[config.mk]
export PLATFORM = ihp-sg13g2
export DESIGN_NAME = cambus_timing
export DESIGN_NICKNAME = d
export VERILOG_FILES = /design/src/rtl/cambus_pkg.sv /design/src/rtl/cambus_lockfsm.sv /design/src/rtl/cambus_timing.sv
export SDC_FILE = /design/constraint.sdc
export NUM_CORES = 1
export LEC_CHECK = 0
export BUFFER_PORTS_ARGS = -buffer_cell sg13g2_buf_2
export CAP_MARGIN = 20
export CORE_ASPECT_RATIO = 0.5
export CORE_MARGIN = 18
export CORE_UTILIZATION = 40
export DETAILED_ROUTE_END_ITERATION = 10
export SYNTH_ARGS = -nofsm -noshare
export SYNTH_HDL_FRONTEND = slang
export SYNTH_HIERARCHICAL = 1
export SYNTH_SLANG_ARGS = --single-unit
export TNS_END_PERCENT = 50
[constraint.sdc]
create_clock -name clk -period 3.2 [get_ports clk]
set_input_delay 0.32 -clock clk [delete_from_list [all_inputs] [get_ports clk]]
set_output_delay 0.32 -clock clk [all_outputs]
set_load 0.01 [all_outputs]
[src/rtl/cambus_pkg.sv]
// Shared types and helpers for the camera-bus timing regenerator.
package cambus_pkg;

  typedef enum logic [1:0] {
    UNLOCKED = 2'd0,
    MEASURE  = 2'd1,
    VERIFY   = 2'd2,
    LOCKED   = 2'd3
  } lock_state_t;

  function automatic int tmo_width(input int timeout_cyc);
    return $clog2(timeout_cyc + 1);
  endfunction

endpackage

[src/rtl/cambus_lockfsm.sv]
// Lock detector: learns line length and frame height, then requires
// LOCK_FRAMES matching frames before declaring lock.
module cambus_lockfsm
  import cambus_pkg::*;
#(
  parameter int CNT_W       = 9,
  parameter int LOCK_FRAMES = 2,
  parameter int TIMEOUT_CYC = 4096
) (
  input  logic             clk,
  input  logic             rst,
  input  logic             beat_i,
  input  logic             hs_rise_i,
  input  logic             vs_rise_i,
  input  logic [CNT_W-1:0] x_i,
  input  logic [CNT_W-1:0] y_i,
  input  logic             x_sat_i,
  input  logic             y_sat_i,
  output logic             locked_nxt_o
);

  localparam int TMO_W = tmo_width(TIMEOUT_CYC);
  localparam int M_W   = $clog2(LOCK_FRAMES + 1);
  localparam logic [TMO_W-1:0] TMO_LIM = TMO_W'(TIMEOUT_CYC);
  localparam logic [M_W-1:0]   M_LIM   = M_W'(LOCK_FRAMES);

  lock_state_t      state_q, state_d;
  logic [CNT_W:0]   ref_len_q, ref_len_d;
  logic             ref_len_ok_q, ref_len_ok_d;
  logic [CNT_W-1:0] ref_lines_q, ref_lines_d;
  logic [M_W-1:0]   match_q, match_d;
  logic [TMO_W-1:0] tmo_q, tmo_d;

  logic             line_done_s, len_bad_s, sat_bad_s, frame_s, height_bad_s, timeout_s;
  logic [CNT_W:0]   line_len_s;
  logic [M_W-1:0]   match_inc_s;

  // x_i/y_i are the coordinates before this beat, so x_i+1 is the finished line's length
  assign line_done_s  = beat_i && hs_rise_i && (y_i != '0);
  assign line_len_s   = {1'b0, x_i} + (CNT_W+1)'(1);
  assign len_bad_s    = line_done_s && ref_len_ok_q && (line_len_s != ref_len_q);
  assign sat_bad_s    = beat_i && (x_sat_i || y_sat_i);
  assign frame_s      = beat_i && vs_rise_i;
  assign height_bad_s = (y_i != ref_lines_q);
  assign timeout_s    = (tmo_q >= TMO_LIM);
  assign match_inc_s  = match_q + M_W'(1);

  always_comb begin
    if (beat_i && hs_rise_i) begin
      tmo_d = '0;
    end else if (timeout_s) begin
      tmo_d = tmo_q;
    end else begin
      tmo_d = tmo_q + TMO_W'(1);
    end
  end

  always_comb begin
    state_d      = state_q;
    ref_len_d    = ref_len_q;
    ref_len_ok_d = ref_len_ok_q;
    ref_lines_d  = ref_lines_q;
    match_d      = match_q;
    if (timeout_s) begin
      state_d = UNLOCKED;
    end else begin
      case (state_q)
        UNLOCKED: begin
          if (frame_s) begin
            state_d      = MEASURE;
            ref_len_ok_d = 1'b0;
          end else begin
            state_d = UNLOCKED;
          end
        end
        MEASURE: begin
          if (len_bad_s || sat_bad_s) begin
            state_d = UNLOCKED;
          end else if (frame_s) begin
            state_d     = VERIFY;
            ref_lines_d = y_i;
            match_d     = '0;
          end else begin
            state_d = MEASURE;
          end
          if (line_done_s && !ref_len_ok_q) begin
            ref_len_d    = line_len_s;
            ref_len_ok_d = 1'b1;
          end else begin
            ref_len_ok_d = ref_len_ok_q;
          end
        end
        VERIFY: begin
          if (len_bad_s || sat_bad_s || (frame_s && height_bad_s)) begin
            state_d = UNLOCKED;
          end else if (frame_s && (match_inc_s == M_LIM)) begin
            state_d = LOCKED;
          end else if (frame_s) begin
            match_d = match_inc_s;
          end else begin
            state_d = VERIFY;
          end
        end
        LOCKED: begin
          if (len_bad_s || sat_bad_s || (frame_s && height_bad_s)) begin
            state_d = UNLOCKED;
          end else begin
            state_d = LOCKED;
          end
        end
        default: begin
          state_d = UNLOCKED;
        end
      endcase
    end
  end

  always_ff @(posedge clk) begin
    if (rst) begin
      state_q      <= UNLOCKED;
      ref_len_q    <= '0;
      ref_len_ok_q <= 1'b0;
      ref_lines_q  <= '0;
      match_q      <= '0;
      tmo_q        <= '0;
    end else begin
      state_q      <= state_d;
      ref_len_q    <= ref_len_d;
      ref_len_ok_q <= ref_len_ok_d;
      ref_lines_q  <= ref_lines_d;
      match_q      <= match_d;
      tmo_q        <= tmo_d;
    end
  end

  assign locked_nxt_o = (state_d == LOCKED);

endmodule

[src/rtl/cambus_timing.sv]
// Regenerates pixel coordinates, blanking and lock status for a strobed
// camera stream that is already in the system clock domain.
module cambus_timing
  import cambus_pkg::*;
#(
  parameter int PIX_W       = 12,
  parameter int CNT_W       = 9,
  parameter int H_ACTIVE    = 320,
  parameter int V_FIRST     = 1,
  parameter int V_ACTIVE    = 256,
  parameter int LOCK_FRAMES = 2,
  parameter int TIMEOUT_CYC = 4096
) (
  input  logic             clk,
  input  logic             rst,
  input  logic             in_valid,
  input  logic [PIX_W-1:0] in_pixel,
  input  logic             in_hsync,
  input  logic             in_vsync,
  input  logic             test_pattern,
  output logic             out_valid,
  output logic [PIX_W-1:0] out_pixel,
  output logic [CNT_W-1:0] out_x,
  output logic [CNT_W-1:0] out_y,
  output logic             out_hblank,
  output logic             out_vblank,
  output logic             out_visible,
  output logic             out_locked,
  output logic             out_sof
);

  localparam logic [CNT_W-1:0] CNT_MAX = {CNT_W{1'b1}};
  localparam logic [CNT_W:0]   H_END   = (CNT_W+1)'(H_ACTIVE);
  localparam logic [CNT_W:0]   V_LO    = (CNT_W+1)'(V_FIRST);
  localparam logic [CNT_W:0]   V_HI    = (CNT_W+1)'(V_FIRST + V_ACTIVE);

  logic             last_hs_q, last_vs_q;
  logic [CNT_W-1:0] x_q, x_d, y_q, y_d;
  logic             valid_q, hblank_q, vblank_q, visible_q, locked_q, sof_q;
  logic [PIX_W-1:0] pixel_q;

  logic             hs_rise_s, vs_rise_s, x_sat_s, y_sat_s, lock_nxt_s;
  logic             h_vis_s, v_vis_s, vis_s, sof_s;
  logic [CNT_W:0]   sum_s;
  logic [PIX_W-1:0] pix_s;

  assign hs_rise_s = in_valid && in_hsync && !last_hs_q;
  assign vs_rise_s = in_valid && in_vsync && !last_vs_q;
  assign x_sat_s   = in_valid && !hs_rise_s && (x_q == CNT_MAX);
  assign y_sat_s   = hs_rise_s && !vs_rise_s && (y_q == CNT_MAX);

  always_comb begin
    if (!in_valid) begin
      x_d = x_q;
    end else if (hs_rise_s) begin
      x_d = '0;
    end else if (x_q == CNT_MAX) begin
      x_d = x_q;
    end else begin
      x_d = x_q + CNT_W'(1);
    end
    // vsync restarts the frame even when hsync rises on the same beat
    if (!in_valid) begin
      y_d = y_q;
    end else if (vs_rise_s) begin
      y_d = '0;
    end else if (hs_rise_s && (y_q != CNT_MAX)) begin
      y_d = y_q + CNT_W'(1);
    end else begin
      y_d = y_q;
    end
  end

  cambus_lockfsm #(
    .CNT_W       (CNT_W),
    .LOCK_FRAMES (LOCK_FRAMES),
    .TIMEOUT_CYC (TIMEOUT_CYC)
  ) u_lockfsm (
    .clk          (clk),
    .rst          (rst),
    .beat_i       (in_valid),
    .hs_rise_i    (hs_rise_s),
    .vs_rise_i    (vs_rise_s),
    .x_i          (x_q),
    .y_i          (y_q),
    .x_sat_i      (x_sat_s),
    .y_sat_i      (y_sat_s),
    .locked_nxt_o (lock_nxt_s)
  );

  assign h_vis_s = ({1'b0, x_d} < H_END);
  assign v_vis_s = ({1'b0, y_d} >= V_LO) && ({1'b0, y_d} < V_HI);
  assign vis_s   = h_vis_s && v_vis_s && lock_nxt_s;
  assign sum_s   = {1'b0, x_d} + {1'b0, y_d};
  assign sof_s   = vis_s && (x_d == '0) && (y_d == CNT_W'(V_FIRST));

  always_comb begin
    if (!vis_s) begin
      pix_s = '0;
    end else if (test_pattern) begin
      pix_s = PIX_W'(sum_s);
    end else begin
      pix_s = in_pixel;
    end
  end

  // Beat-aligned output stage; locked tracks the FSM every cycle so a timeout drops it without a beat
  always_ff @(posedge clk) begin
    if (rst) begin
      last_hs_q <= 1'b0;
      last_vs_q <= 1'b0;
      x_q       <= '0;
      y_q       <= '0;
      valid_q   <= 1'b0;
      pixel_q   <= '0;
      hblank_q  <= 1'b1;
      vblank_q  <= 1'b1;
      visible_q <= 1'b0;
      locked_q  <= 1'b0;
      sof_q     <= 1'b0;
    end else begin
      x_q      <= x_d;
      y_q      <= y_d;
      valid_q  <= in_valid;
      locked_q <= lock_nxt_s;
      if (in_valid) begin
        last_hs_q <= in_hsync;
        last_vs_q <= in_vsync;
        pixel_q   <= pix_s;
        hblank_q  <= !h_vis_s || !lock_nxt_s;
        vblank_q  <= !v_vis_s || !lock_nxt_s;
        visible_q <= vis_s;
        sof_q     <= sof_s;
      end
    end
  end

  assign out_valid   = valid_q;
  assign out_pixel   = pixel_q;
  assign out_x       = x_q;
  assign out_y       = y_q;
  assign out_hblank  = hblank_q;
  assign out_vblank  = vblank_q;
  assign out_visible = visible_q;
  assign out_locked  = locked_q;
  assign out_sof     = sof_q;

endmodule

## After elaboration in Yosys (flattened, before gate mapping)

Cells that the tools add are included.

| word-level totals | value |
|---|---|
| output and inout port bits | 36 |
| input bits | 18 |
| register bits | 75 |
| logic and storage cells | 119 |

| operators by class | value |
|---|---|
| equality and inequality tests | 18 |
| bitwise logic cells | 2 |
| reduce and logical (&&, ||, !) cells | 46 |
| add/subtract/negate cells | 6 |
| muxes and demuxes | 26 |
| magnitude comparators | 4 |

Operators with widths:

| operator | number |
|---|---|
| 9-bit two-way mux | 6 |
| 12-bit two-way mux | 2 |
| 2-bit two-way mux | 12 |
| 1-bit logical AND | 23 |
| 9-bit by 1-bit adder with 9-bit output, second input constant | 2 |
| 9-bit == test, second input constant | 2 |
| 9-bit < comparator, second input constant | 2 |
| 13-bit by 1-bit adder with 13-bit output, second input constant | 1 |
| 13-bit >= comparator, second input constant | 1 |
| 9-bit by 1-bit adder with 10-bit output, second input constant | 1 |
| 9-bit by 9-bit adder with 10-bit output | 1 |
| 10-bit != test | 1 |
| 9-bit by 1-bit == test with 1-bit output, second input constant | 1 |
| 9-bit by 1-bit >= comparator with 1-bit output, second input constant | 1 |
| 9-bit logical NOT | 1 |
| 9-bit != test | 1 |
| 9-bit != test, second input constant | 1 |
| 9-bit nonzero test | 1 |
| 2-bit == test, second input constant | 4 |
| 1-bit logical NOT | 8 |
| 2-bit by 1-bit != test with 1-bit output, second input constant | 4 |
| 2-bit case mux with 4 select lines | 1 |
| 4-bit AND reduction | 2 |
| 7-bit AND reduction | 1 |
| other kinds (12) | 22 |

## Logic depth before layout (Yosys ltp)

Gate-level depths: netlist of the first run.

| depth | value |
|---|---|
| depth after elaboration | 16 |
| mapped depth | 19 |
| gate-level depth less buffers | 17 |

## Modules after synthesis

The synthesis of the first run kept the hierarchy.

By module, submodules not included:

| module | area an instance (um2) | seq. area each (um2) | cells an instance | times used |
|---|---|---|---|---|
| cambus_timing | 4851.4 | 1861.6 | 352 | 1 |
| cambus_lockfsm | 4267.4 | 1812.6 | 276 | 1 |

## Worst setup path before layout of the first run

OpenSTA, ideal clock, no wires.

| timing path | value |
|---|---|
| kind | input to register |
| from | input in_vsync |
| to | register pixel_q[7], in the netlist out_pixel[7] |
| path buffers | 1 |
| stages on the path | 18 |
| data required time | 3076 ps |
| arrival | 2263 ps |
| setup slack | 813 ps |
| setup time | 124 ps |
| cells stage by stage | nor2b_1 > nand2_1 > inv_1 > nor4_1 > or2_1 > a22oi_1 > nand3_1 > nor3_2 > and4_1 > o21ai_1 > nor2_1 > nand2_1 > or2_1 > buf_1 > nor4_2 > nand3_1 > a21o_1 > nand4_1 |

| on the way | value |
|---|---|
| longest elaborated chain between the ends | 15 |
| elaborated cells between the ends (all ways) | 32 |
| classes of those cells | 1 x add/sub; 2 x order compare; 1 x eq/ne; 13 x mux; 15 x reduce/logical |

Ends and longest elaborated chain:

| item | line | text |
|---|---|---|
| start, declared | cambus_timing.sv:19 | `input logic in_vsync,` |
| 1-bit logical AND * (2 in series) | cambus_timing.sv:48 | `assign vs_rise_s = in_valid && in_vsync && !last_vs_q;` |
| named net vs_rise_s | cambus_timing.sv:42 | `logic hs_rise_s, vs_rise_s, x_sat_s, y_sat_s, lock_nxt_s;` |
| 1-bit logical NOT * | cambus_timing.sv:50 | `assign y_sat_s = hs_rise_s && !vs_rise_s && (y_q == CNT_MAX);` |
| 1-bit logical AND * (2 in series) | cambus_timing.sv:50 |  |
| named net y_sat_s | cambus_timing.sv:42 |  |
| 1-bit logical OR * | cambus_lockfsm.sv:42 | `assign sat_bad_s = beat_i && (x_sat_i \|\| y_sat_i);` |
| 1-bit logical AND * | cambus_lockfsm.sv:42 |  |
| 1-bit logical OR * | cambus_lockfsm.sv:77, cambus_lockfsm.sv:94, cambus_lockfsm.sv:105 |  |
| 1-bit logical OR | cambus_lockfsm.sv:94, cambus_lockfsm.sv:105 |  |
| 2-bit two-way mux, on equally long branches | cambus_lockfsm.sv:105, cambus_lockfsm.sv:94 |  |
| 2-bit case mux with 4 select lines * | cambus_lockfsm.sv:67 | `case (state_q)` |
| 2-bit two-way mux * | cambus_lockfsm.sv:64 | `if (timeout_s) begin` |
| 2-bit == test * | cambus_lockfsm.sv:136 | `assign locked_nxt_o = (state_d == LOCKED);` |
| named net lock_nxt_s | cambus_timing.sv:42 |  |
| 1-bit logical AND * | cambus_timing.sv:93 | `assign vis_s = h_vis_s && v_vis_s && lock_nxt_s;` |
| 12-bit two-way mux * | cambus_timing.sv:98 | `if (!vis_s) begin` |
| end signal, assigned | cambus_timing.sv:129 | `pixel_q <= pix_s;` |
| end, declared | cambus_timing.sv:40 | `logic [PIX_W-1:0] pixel_q;` |

Mark *: on every way through the listed nets, which the timed path passes. The rest lies on a longest branch.
A chain may end at the register's enable or synchronous reset.

## Final worst setup path of the first run

| timing path | value |
|---|---|
| from | register x_q[2], in the netlist out_x[2] |
| to | register pixel_q[9], in the netlist out_pixel[9] |

| on the way | value |
|---|---|
| longest elaborated chain between the ends | 12 |
| elaborated cells between the ends (all ways) | 25 |
| classes of those cells | 3 x add/sub; 1 x order compare; 3 x eq/ne; 10 x mux; 8 x reduce/logical |

Ends and longest elaborated chain:

| item | line | text |
|---|---|---|
| start, declared | cambus_timing.sv:38 | `logic [CNT_W-1:0] x_q, x_d, y_q, y_d;` |
| start signal, assigned | cambus_timing.sv:112 | `x_q <= '0;` |
| start signal, assigned | cambus_timing.sv:122 | `x_q <= x_d;` |
| parallel branches: the longest is 4 deep, another holds 9-bit by 1-bit adder with 10-bit output | -- |  |
| 1-bit logical OR * | cambus_lockfsm.sv:77, cambus_lockfsm.sv:94, cambus_lockfsm.sv:105 |  |
| 1-bit logical OR | cambus_lockfsm.sv:94, cambus_lockfsm.sv:105 |  |
| 2-bit two-way mux, on equally long branches | cambus_lockfsm.sv:105, cambus_lockfsm.sv:94 |  |
| 2-bit case mux with 4 select lines * | cambus_lockfsm.sv:67 |  |
| 2-bit two-way mux * | cambus_lockfsm.sv:64 |  |
| 2-bit == test * | cambus_lockfsm.sv:136 |  |
| named net lock_nxt_s | cambus_timing.sv:42 |  |
| 1-bit logical AND * | cambus_timing.sv:93 |  |
| 12-bit two-way mux * | cambus_timing.sv:98 |  |

Mark *: on every way through the listed nets, which the timed path passes.

==> run summary, run 1 <==
Seq cells post-synth: 75
setup_tns: 0 ps
CP Capture Type: flop
Rows: 28
leakage power: 768 nW
Synthesis Warnings: 4
wl on Metal2: 9990 um
Post-Route WL: 19700 um
Worst Path Buf+Inv: 1
cts repair resizes: 0
Setup Viol. Count Final: 0
Reg clk slew, reported paths: 30 ps
io pins: 54
routed wl Metal3: 8860 um
ys flop type: dfrbpq_1
Slew Viols, Final: 0
critical path class: flop to flop
Clock Skew: 4.75 ps
Die Ht: 143 um
Largest stage delay, worst path: 290 ps
Final Wtd Congestion: 0.504
clock buffer count from CTS: 17
Startpoint Class: flop
number of global-route vias before repair: 4985
dpl hpwl: 15300 um
post-synthesis sequential area ratio: 40.3%
die area: 35600 um2
CP Max Fanout: 8
Well Taps: 0
cells after synthesis: 628
PD cells: 223 nW/um2
Avg Inst Size Synth: 14.5 um2
area added between synthesis and finish: 20.8%
final net count: 812
slew of the pin with the lowest slew margin: 451 ps
Hold Crit Class: input port to flop
Max IR drop VDD: 3.84 mV
H-tree depth reported by CTS: 4
Routed Antenna Nets: 0
Crit path arrival time: 2820 ps
cell accounting for the most synthesized area: dfrbpq_1
status: complete, but fails checks
Die W: 250 um
GRT overflow: 0
vias per cell: 6.07
port bufs: 53
ANT cells: 0
WL/cell: 24.7 um
core area: 22600 um2
Slew HR: 82.0%
fin crit share: 84.1%
crit path time final: 2690 ps
Total GRT Usage: 7.67%
initial core utilization: 40.4%
CTS Buffer Depth: 2
Yosys top cell area share: 40.3%
drt first pass iters: 5
Metal4 wire length: 756 um
RSZ-0062 raised after global routing: false
slowest cell on the critical path: nor2_1
DP Cell Count: 775
FMAX: 372 MHz
synth top area cells: dfrbpq_1 40%, nor2_1 7.0%, xnor2_1 5.1%
worst skew pair latency: 300 ps
DRT iter0 DRCs: 285
max-fanout violation count: 1
clock root cell: buf_8
cts hold-fix bufs: 0
DR vias: 4840
setup bufs post-CTS: 0
Final Hold Violating Endpoints: 0
Distinct cells, synth: 36
final cell count without fillers: 797
DRC Markers: 0
violated checks: max-fanout violations
CP top delay family: simple AND/OR/NAND/NOR gates
worst path cell trace: buf_1 -> and3_2 -> and4_1 -> xnor2_1 -> o21ai_1 -> and4_1 -> o21ai_1 -> nor2_1 -> nand2_1 -> or2_1 -> nor2_1 -> nand3_1 -> a221oi_1
Post-Syn Area: 9120 um2
pin count of the biggest net entering global routing: 17
share of layout cells above drive strength 1: 10.0%
initial antenna violation count: 0
first-pass GRT wire length: 31800 um
CP required: 3330 ps
CTS sink cnt: 75
TritonCTS clock tree: built
max cap viols: 0
==> cells in the mapped netlist, drive strengths merged (14+ instances only) <==
cell    instances
nand2          45
nor3           24
and2           16
inv            28
a21o           18
buf            27
a21oi          42
a221oi         14
nor2b          31
mux2           18
dfrbpq         75
nor4           15
nand2b         14
nand3          25
o21ai          39
xnor2          32
nand4          14
nor2           90
==> layout make-up <==
cell class	instances	area (um2)
Clock buffer	17	749
Multi-Input combinational cell	496	5040
Timing Repair Buffer	101	829
Sequential cell	75	3670
Tie cell	75	544
Inverter	28	152
Clock inverter	5	27.2
Fill cell	1362	11500
==> final timing paths <==
check,end,slack [ps],depth (start not counted),start
max reg2reg,out_pixel[9]$_SDFFE_PP0P_,510,13,out_x[2]$_SDFF_PP0_
min,last_vs_q$_SDFFE_PP0P_,220,3,in_vsync
min reg2reg,out_pixel[8]$_SDFFE_PP0P_,280,2,out_pixel[8]$_SDFFE_PP0P_
max,out_pixel[9]$_SDFFE_PP0P_,510,13,out_x[2]$_SDFF_PP0_
==> cells by family after synthesis <==
group | Yosys count | synth area share (%)
AO/OA/AOI/OAI | 125 | 14.3
XOR/XNOR | 44 | 7.00
buffers and inverters | 55 | 4.26
flip-flops | 75 | 40.3
multiplexers | 18 | 3.60
other | 2 | 0.159
AND/OR/NAND/NOR | 309 | 30.4
==> flip-flops by register name, summed over array words and instances, names as in the netlist, 2 cells and up <==
signal and count:
u_lockfsm/ref_len_q 10, u_lockfsm/match_q 2, out_y 9, out_x 9
u_lockfsm/ref_lines_q 9, u_lockfsm/tmo_q 13, out_pixel 12, u_lockfsm/state_q 2
==> routing by layer <==
metal | GRT usage [%] | part of all wire [%] | vias up
Metal1 | - | - | 2501
Metal2 | 18.7 | 51 | 2183
Metal3 | 12.6 | 45 | 147
Metal4 | 0.140 | 3.8 | 9
Metal5 | 0 | 0.31 | -
==> worst reg2reg max path: stages, from the launching register on <==
cell and delay [ps]:
dfrbpq_1 200, buf_1 210, and3_2 230, and4_1 210, xnor2_1 90, o21ai_1 170
and4_1 220, o21ai_1 80, nor2_1 120, nand2_1 120, or2_1 210, nor2_1 290
nand3_1 160, a221oi_1 220
==> power by group <==
part | internal [mW] | switching [mW]
logic | 0.0351 | 0.0717
clock network | 0.752 | 0.321
registers | 1.28 | 0.00494
==> cells in the final DEF (no fill, tap or decap), types with 12 or more instances in the layout <==
cell type	n
a21o_1	18
a21oi_1	41
a221oi_1	14
a22oi_1	12
and2_1	16
buf_1	48
buf_16	16
buf_2	53
dfrbpq_1	75
inv_1	33
mux2_1	17
nand2_1	45
nand2b_1	13
nand3_1	25
nand4_1	14
nor2_1	88
nor2b_1	31
nor3_1	23
nor4_1	12
o21ai_1	39
tiehi	75
xnor2_1	32
xor2_1	12
==> per-stage QoR <==
stage | hold slack (ps) | area, um2 | total power [mW] | worst slack (ps) | utilization (%)
after detailed placement | 277 | 10200 | 1.40 | 353 | 45.4
after global placement | 275 | 10200 | 1.40 | 473 | 45.4
final | 217 | 11000 | 2.46 | 510 | 48.8
after floorplan | 265 | 9650 | 1.36 | 813 | -
after CTS | 203 | 11000 | 2.48 | 513 | 48.8
after global routing | 201 | 11000 | 2.54 | 276 | 48.8
Power figures use the tool's default switching activity.
==> inputs of run 2 (changes only) <==
==> constraint.sdc (replaced) <==
create_clock -name clk -period 2.6 [get_ports clk]
set_input_delay 0.26 -clock clk [delete_from_list [all_inputs] [get_ports clk]]
set_output_delay 0.26 -clock clk [all_outputs]
set_load 0.01 [all_outputs]
==> run summary, run 2 (same netlist as run 1, synthesis figures left out) <==
Post-Route WL: 19100 um (-2.8%)
number of global-route vias before repair: 4980 (-0.10%)
share of power burned in combinational logic: 4.4% (about the same)
Rows: 28 (unchanged)
Die Ht: 143 um (unchanged)
Clk pwr share: 43.6% (about the same)
H-tree depth reported by CTS: 4 (unchanged)
critical path class: flop to flop
Reg-to-Reg Start: out_x[3]$_SDFF_PP0_
Worst Path Buf+Inv: 1 (unchanged)
CP top delay family: simple AND/OR/NAND/NOR gates
Hold Crit Class: input port to flop
most frequent cells in the layout: 87 x nor2_1, 75 x dfrbpq_1, 75 x tiehi, 65 x buf_1, 53 x buf_2
Max IR drop VDD: 5.09 mV (+33%)
Int Pwr: 2.54 mW (+23%)
Setup Viol. Count Final: 0 (unchanged)
register share of total power: 52.0% (about the same)
crit path time final: 2420 ps (-275 ps)
max FFs per register: 13 (unchanged)
Reg with most FFs: u_lockfsm/tmo_q
io pins: 54 (unchanged)
first-pass GRT wire length: 31400 um (-1.2%)
Sw Share: 16.2% (+0.037 points)
pin count of the biggest net entering global routing: 17 (unchanged)
Total GRT Usage: 7.48% (-0.19 points)
ANT cells: 0 (unchanged)
clock buffer count from CTS: 17 (unchanged)
Largest stage delay, worst path: 270 ps (-20 ps)
final net count: 829 (+2.1%)
Reg clk slew, reported paths: 30 ps (about the same)
core area: 22600 um2 (unchanged)
Die W: 250 um (unchanged)
worst skew pair latency: 300 ps (about the same)
PD cells: 272 nW/um2 (+22%)
vias per cell: 5.97 (-1.8%)
Final Hold Violating Endpoints: 0 (unchanged)
initial antenna violation count: 0 (unchanged)
max-fanout violation count: 1 (unchanged)
CTS sink cnt: 75 (unchanged)
Routed Antenna Nets: 0 (unchanged)
GRT overflow: 0 (unchanged)
CP Capture Type: flop
setup ws final: 185 ps (-325 ps)
Slew HR: 82.4% (+0.38 points)
CTS Buffer Depth: 2 (unchanged)
DR vias: 4856 (+0.33%)
fin crit share: 92.9% (+8.8 points)
RSZ-0062 raised after global routing: false
leakage power: 761 nW (-0.98%)
port bufs: 53 (unchanged)
Sw Pwr: 491 uW (+23%)
setup_tns: 0 ps (unchanged)
Power, Total: 3.03 mW (+23%)
Clock Skew: 10.7 ps (+5.98 ps)
Final Wtd Congestion: 0.497 (-1.3%)
Startpoint Class: flop
Setup crit start: out_x[3]$_SDFF_PP0_
TritonCTS clock tree: built
placed instance area: 10400 um2 (+1.1%)
drt first pass iters: 4 (-1)
slew of the pin with the lowest slew margin: 441 ps (-9.54 ps)
share of layout cells above drive strength 1: 9.95% (-0.087 points)
clock root cell: buf_8
DRC Markers: 0 (unchanged)
Crit path arrival time: 2580 ps (-240 ps)
violated checks: max-fanout violations
Slew Viols, Final: 0 (unchanged)
area added between synthesis and finish: 22.2%
CP required: 2770 ps (-560 ps)
final instance area: 11100 um2 (+1.2%)
slowest cell on the critical path: dfrbpq_1
die area: 35600 um2 (unchanged)
worst path cell trace: buf_1 -> nand4_1 -> nor2_1 -> or3_1 -> a21o_1 -> and4_1 -> o21ai_1 -> nor2_2 -> nand2_1 -> or2_1 -> nor4_2 -> nand3_1 -> a21o_1 -> nand4_1
min-delay src: in_vsync
most common cell after layout, fill and taps aside: nor2_1
initial core utilization: 40.4% (unchanged)
max cap viols: 0 (unchanged)
Well Taps: 0 (unchanged)
status: complete, but fails checks
CP Max Fanout: 8 (unchanged)
DRT iter0 DRCs: 317 (+11%)
worst slack at placement: 81.1 ps (-272 ps)
WL/cell: 23.5 um (-4.8%)
dpl hpwl: 15200 um (-1.1%)
FMAX: 414 MHz (+11%)
run 2: cell count changes in the layout (fill, tap and decap cells not counted):
cell,delta
nor2_2,+1
buf_1,+17
nor2_1,-1
run 2: worst reg2reg max path, stage delays in order, from the launching register on:
cell,delay (ps)
dfrbpq_1,270
buf_1,180
nand4_1,250
nor2_1,100
or3_1,100
a21o_1,130
and4_1,200
o21ai_1,100
nor2_2,120
nand2_1,110
or2_1,200
nor4_2,210
nand3_1,130
a21o_1,140
nand4_1,40
run 2: path summary, 6_finish.rpt:
check | to | slack, ps | depth (start not counted)
worst max-delay path | out_pixel[7]$_SDFFE_PP0P_ | 180 | 14
worst min-delay path | last_vs_q$_SDFFE_PP0P_ | 150 | 3
worst max register to register | out_pixel[7]$_SDFFE_PP0P_ | 180 | 14
worst min register to register | out_pixel[8]$_SDFFE_PP0P_ | 290 | 2
run 2: what timing repair did:
item / in CTS / in global routing
gates resized for setup: 0 / 1
hold buffers: 0 / 0
setup buffers: 0 / 2
endpoints found under the setup margin: 0 / 8
run 2: layer usage:
metal / GRT usage [%] / share of wire [%] / up-vias / wire length (um)
Metal1: - / - / 2539 / -
Metal2: 17.7 / 50 / 2192 / 9470
Metal3: 12.7 / 47 / 121 / 8990
Metal4: 0.115 / 3.2 / 4 / 619
Metal5: 0.0390 / 0.18 / - / 35
run 2: power groups by stage:
stage	combinational [mW]	sequential (mW)	clock [mW]
after global routing	0.150	1.58	1.39
after floorplan	0.0841	1.59	0
after detailed placement	0.130	1.59	0
final	0.133	1.58	1.32
after global placement	0.131	1.59	0
after CTS	0.131	1.58	1.35
run 2: area by class of cell:
type | count | area (um2)
clock buffers | 17 | 749
clock inverters | 5 | 27.2
fillers | 1356 | 11400
inverters | 28 | 152
multi-input cells | 496 | 5050
flip-flops and latches | 75 | 3670
tie cells | 75 | 544
repair buffers | 118 | 953
run 2: stage by stage:
step	hold slack (ps)	instances	util (%)
detailed placement	282	790	45.9
floorplan	265	701	-
global placement	276	790	45.9
global route	144	814	49.4
finish	152	814	49.4
CTS	135	812	49.3
==> inputs of run 3 (changes only) <==
--- a/config.mk
+++ b/config.mk
@@ -13,6 +13,5 @@
 export DETAILED_ROUTE_END_ITERATION = 10
 export SYNTH_ARGS = -nofsm -noshare
 export SYNTH_HDL_FRONTEND = slang
-export SYNTH_HIERARCHICAL = 1
 export SYNTH_SLANG_ARGS = --single-unit
 export TNS_END_PERCENT = 50
==> constraint.sdc (replaced) <==
create_clock -name clk -period 2.6 [get_ports clk]
set_input_delay 0.26 -clock clk [delete_from_list [all_inputs] [get_ports clk]]
set_output_delay 0.26 -clock clk [all_outputs]
set_load 0.1 [all_outputs]
==> run summary, run 3 <==
slowest cell on the critical path: nor3_2
io pins: 54 (unchanged)
port bufs: 53 (unchanged)
crit path time final: 2300 ps (-112 ps)
Hold Crit Class: input port to flop
CP required: 2770 ps (about the same)
CP top delay family: simple AND/OR/NAND/NOR gates
Worst Path Buf+Inv: 1 (unchanged)
setup_tns: 0 ps (unchanged)
Die W: 249 um (-0.30%)
max-fanout violation count: 1 (unchanged)
Slew HR: 84.3% (+1.9 points)
critical path class: flop to flop
cells after synthesis: 629 (+0.16%)
Post-Route WL: 18500 um (-3.0%)
share of layout cells above drive strength 1: 10.3% (+0.37 points)
initial antenna violation count: 0 (unchanged)
Largest stage delay, worst path: 330 ps (+60 ps)
slew of the pin with the lowest slew margin: 393 ps (-48.2 ps)
Total GRT Usage: 7.12% (-0.36 points)
H-tree depth reported by CTS: 4 (unchanged)
Slew Viols, Final: 0 (unchanged)
Die Ht: 142 um (-0.26%)
R2R cell count: 11 (-3)
Distinct cells, synth: 35 (-2.8%)
Avg Inst Size Synth: 14.4 um2 (-0.85%)
Clock Skew: 5.90 ps (-4.83 ps)
final net count: 790 (-4.7%)
PD cells: 284 nW/um2 (+4.3%)
drt first pass iters: 4 (unchanged)
area added between synthesis and finish: 18.7%
most common cell after layout, fill and taps aside: nor2_1
top cells by count, synth: 80 x nor2_1, 75 x dfrbpq_1, 50 x a21oi_1
FMAX: 434 MHz (+4.9%)
max cap viols: 0 (unchanged)
post-synthesis sequential area ratio: 40.6% (+0.28 points)
vias per cell: 5.89 (-1.2%)
leakage power: 733 nW (-3.6%)
most used cell, CP: a22oi_1
Final Hold Violating Endpoints: 0 (unchanged)
worst slack at placement: 295 ps (+214 ps)
RSZ-0062 raised after global routing: false
pin count of the biggest net entering global routing: 17 (unchanged)
Well Taps: 0 (unchanged)
violated checks: max-fanout violations
status: complete, but fails checks
min-delay src: in_pixel[11]
most frequent cell after synthesis: nor2_1
worst path cell trace: nand2_1 -> nor4_2 -> mux2_1 -> a221oi_1 -> nand3_1 -> a22oi_1 -> o21ai_1 -> nor3_2 -> buf_8 -> a22oi_1 -> nor2_1
ys flop type: dfrbpq_1
cts hold-fix bufs: 0 (unchanged)
number of global-route vias before repair: 4608 (-7.5%)
setup ws final: 297 ps (+112 ps)
first-pass GRT wire length: 29100 um (-7.4%)
max FFs per register: 13 (unchanged)
ANT cells: 0 (unchanged)
cell accounting for the most synthesized area: dfrbpq_1
Reg clk slew, reported paths: 30 ps (about the same)
Post-Syn Area: 9060 um2 (-0.70%)
initial core utilization: 41.8% (+1.4 points)
CTS sink cnt: 75 (unchanged)
WHS Path Cells: 3 (unchanged)
core area: 21700 um2 (-4.0%)
synth top area cells: dfrbpq_1 41%, nor2_1 6.4%, a21oi_1 5.0%
Startpoint Class: flop
CP Capture Type: flop
worst skew pair latency: 300 ps (about the same)
fin crit share: 88.6% (-4.3 points)
die area: 35400 um2 (-0.56%)
Final Wtd Congestion: 0.442 (-11%)
WL/cell: 23.9 um (+1.9%)
CTS Buffer Depth: 2 (unchanged)
reg-to-reg slack, setup: 300 ps (+110 ps)
Reg-to-Reg Start: out_y[3]$_SDFF_PP0_
clock buffer count from CTS: 17 (unchanged)
Routed Antenna Nets: 0 (unchanged)
Reg with most FFs: u_lockfsm.tmo_q
Max IR drop VDD: 3.56 mV (-30%)
DRT iter0 DRCs: 192 (-39%)
dpl hpwl: 14400 um (-5.1%)
most frequent cells in the layout: 79 x nor2_1, 75 x dfrbpq_1, 75 x tiehi, 54 x buf_2, 51 x buf_1
Rows: 27 (-3.6%)
Hold Path End: out_pixel[11]$_SDFFE_PP0P_
setup bufs post-CTS: 0 (unchanged)
Synthesis Warnings: 1 (-3)
Seq cells post-synth: 75 (unchanged)
CP Max Fanout: 8 (unchanged)
DR vias: 4568 (-5.9%)
DRC Markers: 0 (unchanged)
GRT overflow: 0 (unchanged)
Yosys top cell area share: 40.6% (+0.28 points)
Crit path arrival time: 2470 ps (-110 ps)
clock root cell: buf_8
Worst R2R End: out_pixel[1]$_SDFFE_PP0P_
Setup Viol. Count Final: 0 (unchanged)
TritonCTS clock tree: built
run 3: tightest hold or removal path, cell delays in order:
cell      delay (ps)
buf_2             60
nand3b_1          40
a21oi_1           50
run 3: logic make-up after synthesis:
family	count (synthesis)	share of synthesized area (%)
and+or+nand+nor	300	29.6
AOI/OAI and AO/OA	118	13.1
DFF	75	40.6
muxes	14	2.81
other	1	0.0801
xor gates and xnor gates	43	6.89
buffers and inverters	78	6.91
run 3: report_power, final:
part	switching [mW]	total, mW	internal (mW)
Sequential	0.00697	1.58	1.57
Clock	0.408	1.33	0.926
Combinational	0.0940	0.138	0.0439
Total	0.509	3.05	2.54
run 3: how the worst max path moves through the flow:
stage / slack [ps] / start / depth (start not counted) / to
finish: 300 / out_y[3]$_SDFF_PP0_ / 11 / out_pixel[1]$_SDFFE_PP0P_
global route: 100 / out_x[3]$_SDFF_PP0_ / 12 / out_pixel[8]$_SDFFE_PP0P_
CTS: 270 / out_x[3]$_SDFF_PP0_ / 12 / out_pixel[9]$_SDFFE_PP0P_
detailed placement: 300 / out_x[3]$_SDFF_PP0_ / 12 / out_pixel[9]$_SDFFE_PP0P_
global placement: 300 / out_x[3]$_SDFF_PP0_ / 12 / out_pixel[9]$_SDFFE_PP0P_
floorplan: 270 / out_x[3]$_SDFF_PP0_ / 14 / u_lockfsm.ref_lines_q[3]$_SDFFE_PP0P_
run 3: layout make-up:
cell class                 count  area [um2]
fill                        1283       10900
multi-input combinational    475        4750
sequential                    75        3670
timing repair buffer         106         884
clock buffer                  17         749
tie                           75         544
inverter                      22         120
clock inverter                 5        27.2
run 3: timing repair:
item	4_1_cts	5_1_grt
hold endpoints to repair	0	0
gates resized for setup	0	1
endpoints found under the setup margin	0	1
run 3: per-stage QoR:
| stage | hold slack, ps | power (mW) | util [%] | instances | area (um2) |
|---|---|---|---|---|---|
| global placement | 265 | 1.73 | 46.0 | 753 | 9970 |
| detailed placement | 280 | 1.73 | 46.0 | 753 | 9970 |
| CTS | 120 | 3.07 | 49.6 | 775 | 10700 |
| global route | 127 | 3.14 | 49.6 | 775 | 10800 |
| floorplan | 255 | 1.69 | - | 703 | 9590 |
| finish | 147 | 3.05 | 49.6 | 775 | 10800 |
run 3: layer usage:
layer	up-vias	track usage, %	part of all wire, %	wire [um]
Metal4	0	0	2.7	497
Metal1	2438	-	-	-
Metal3	89	12.0	46	8620
Metal2	2041	17.1	51	9420
Metal5	-	0	0	0
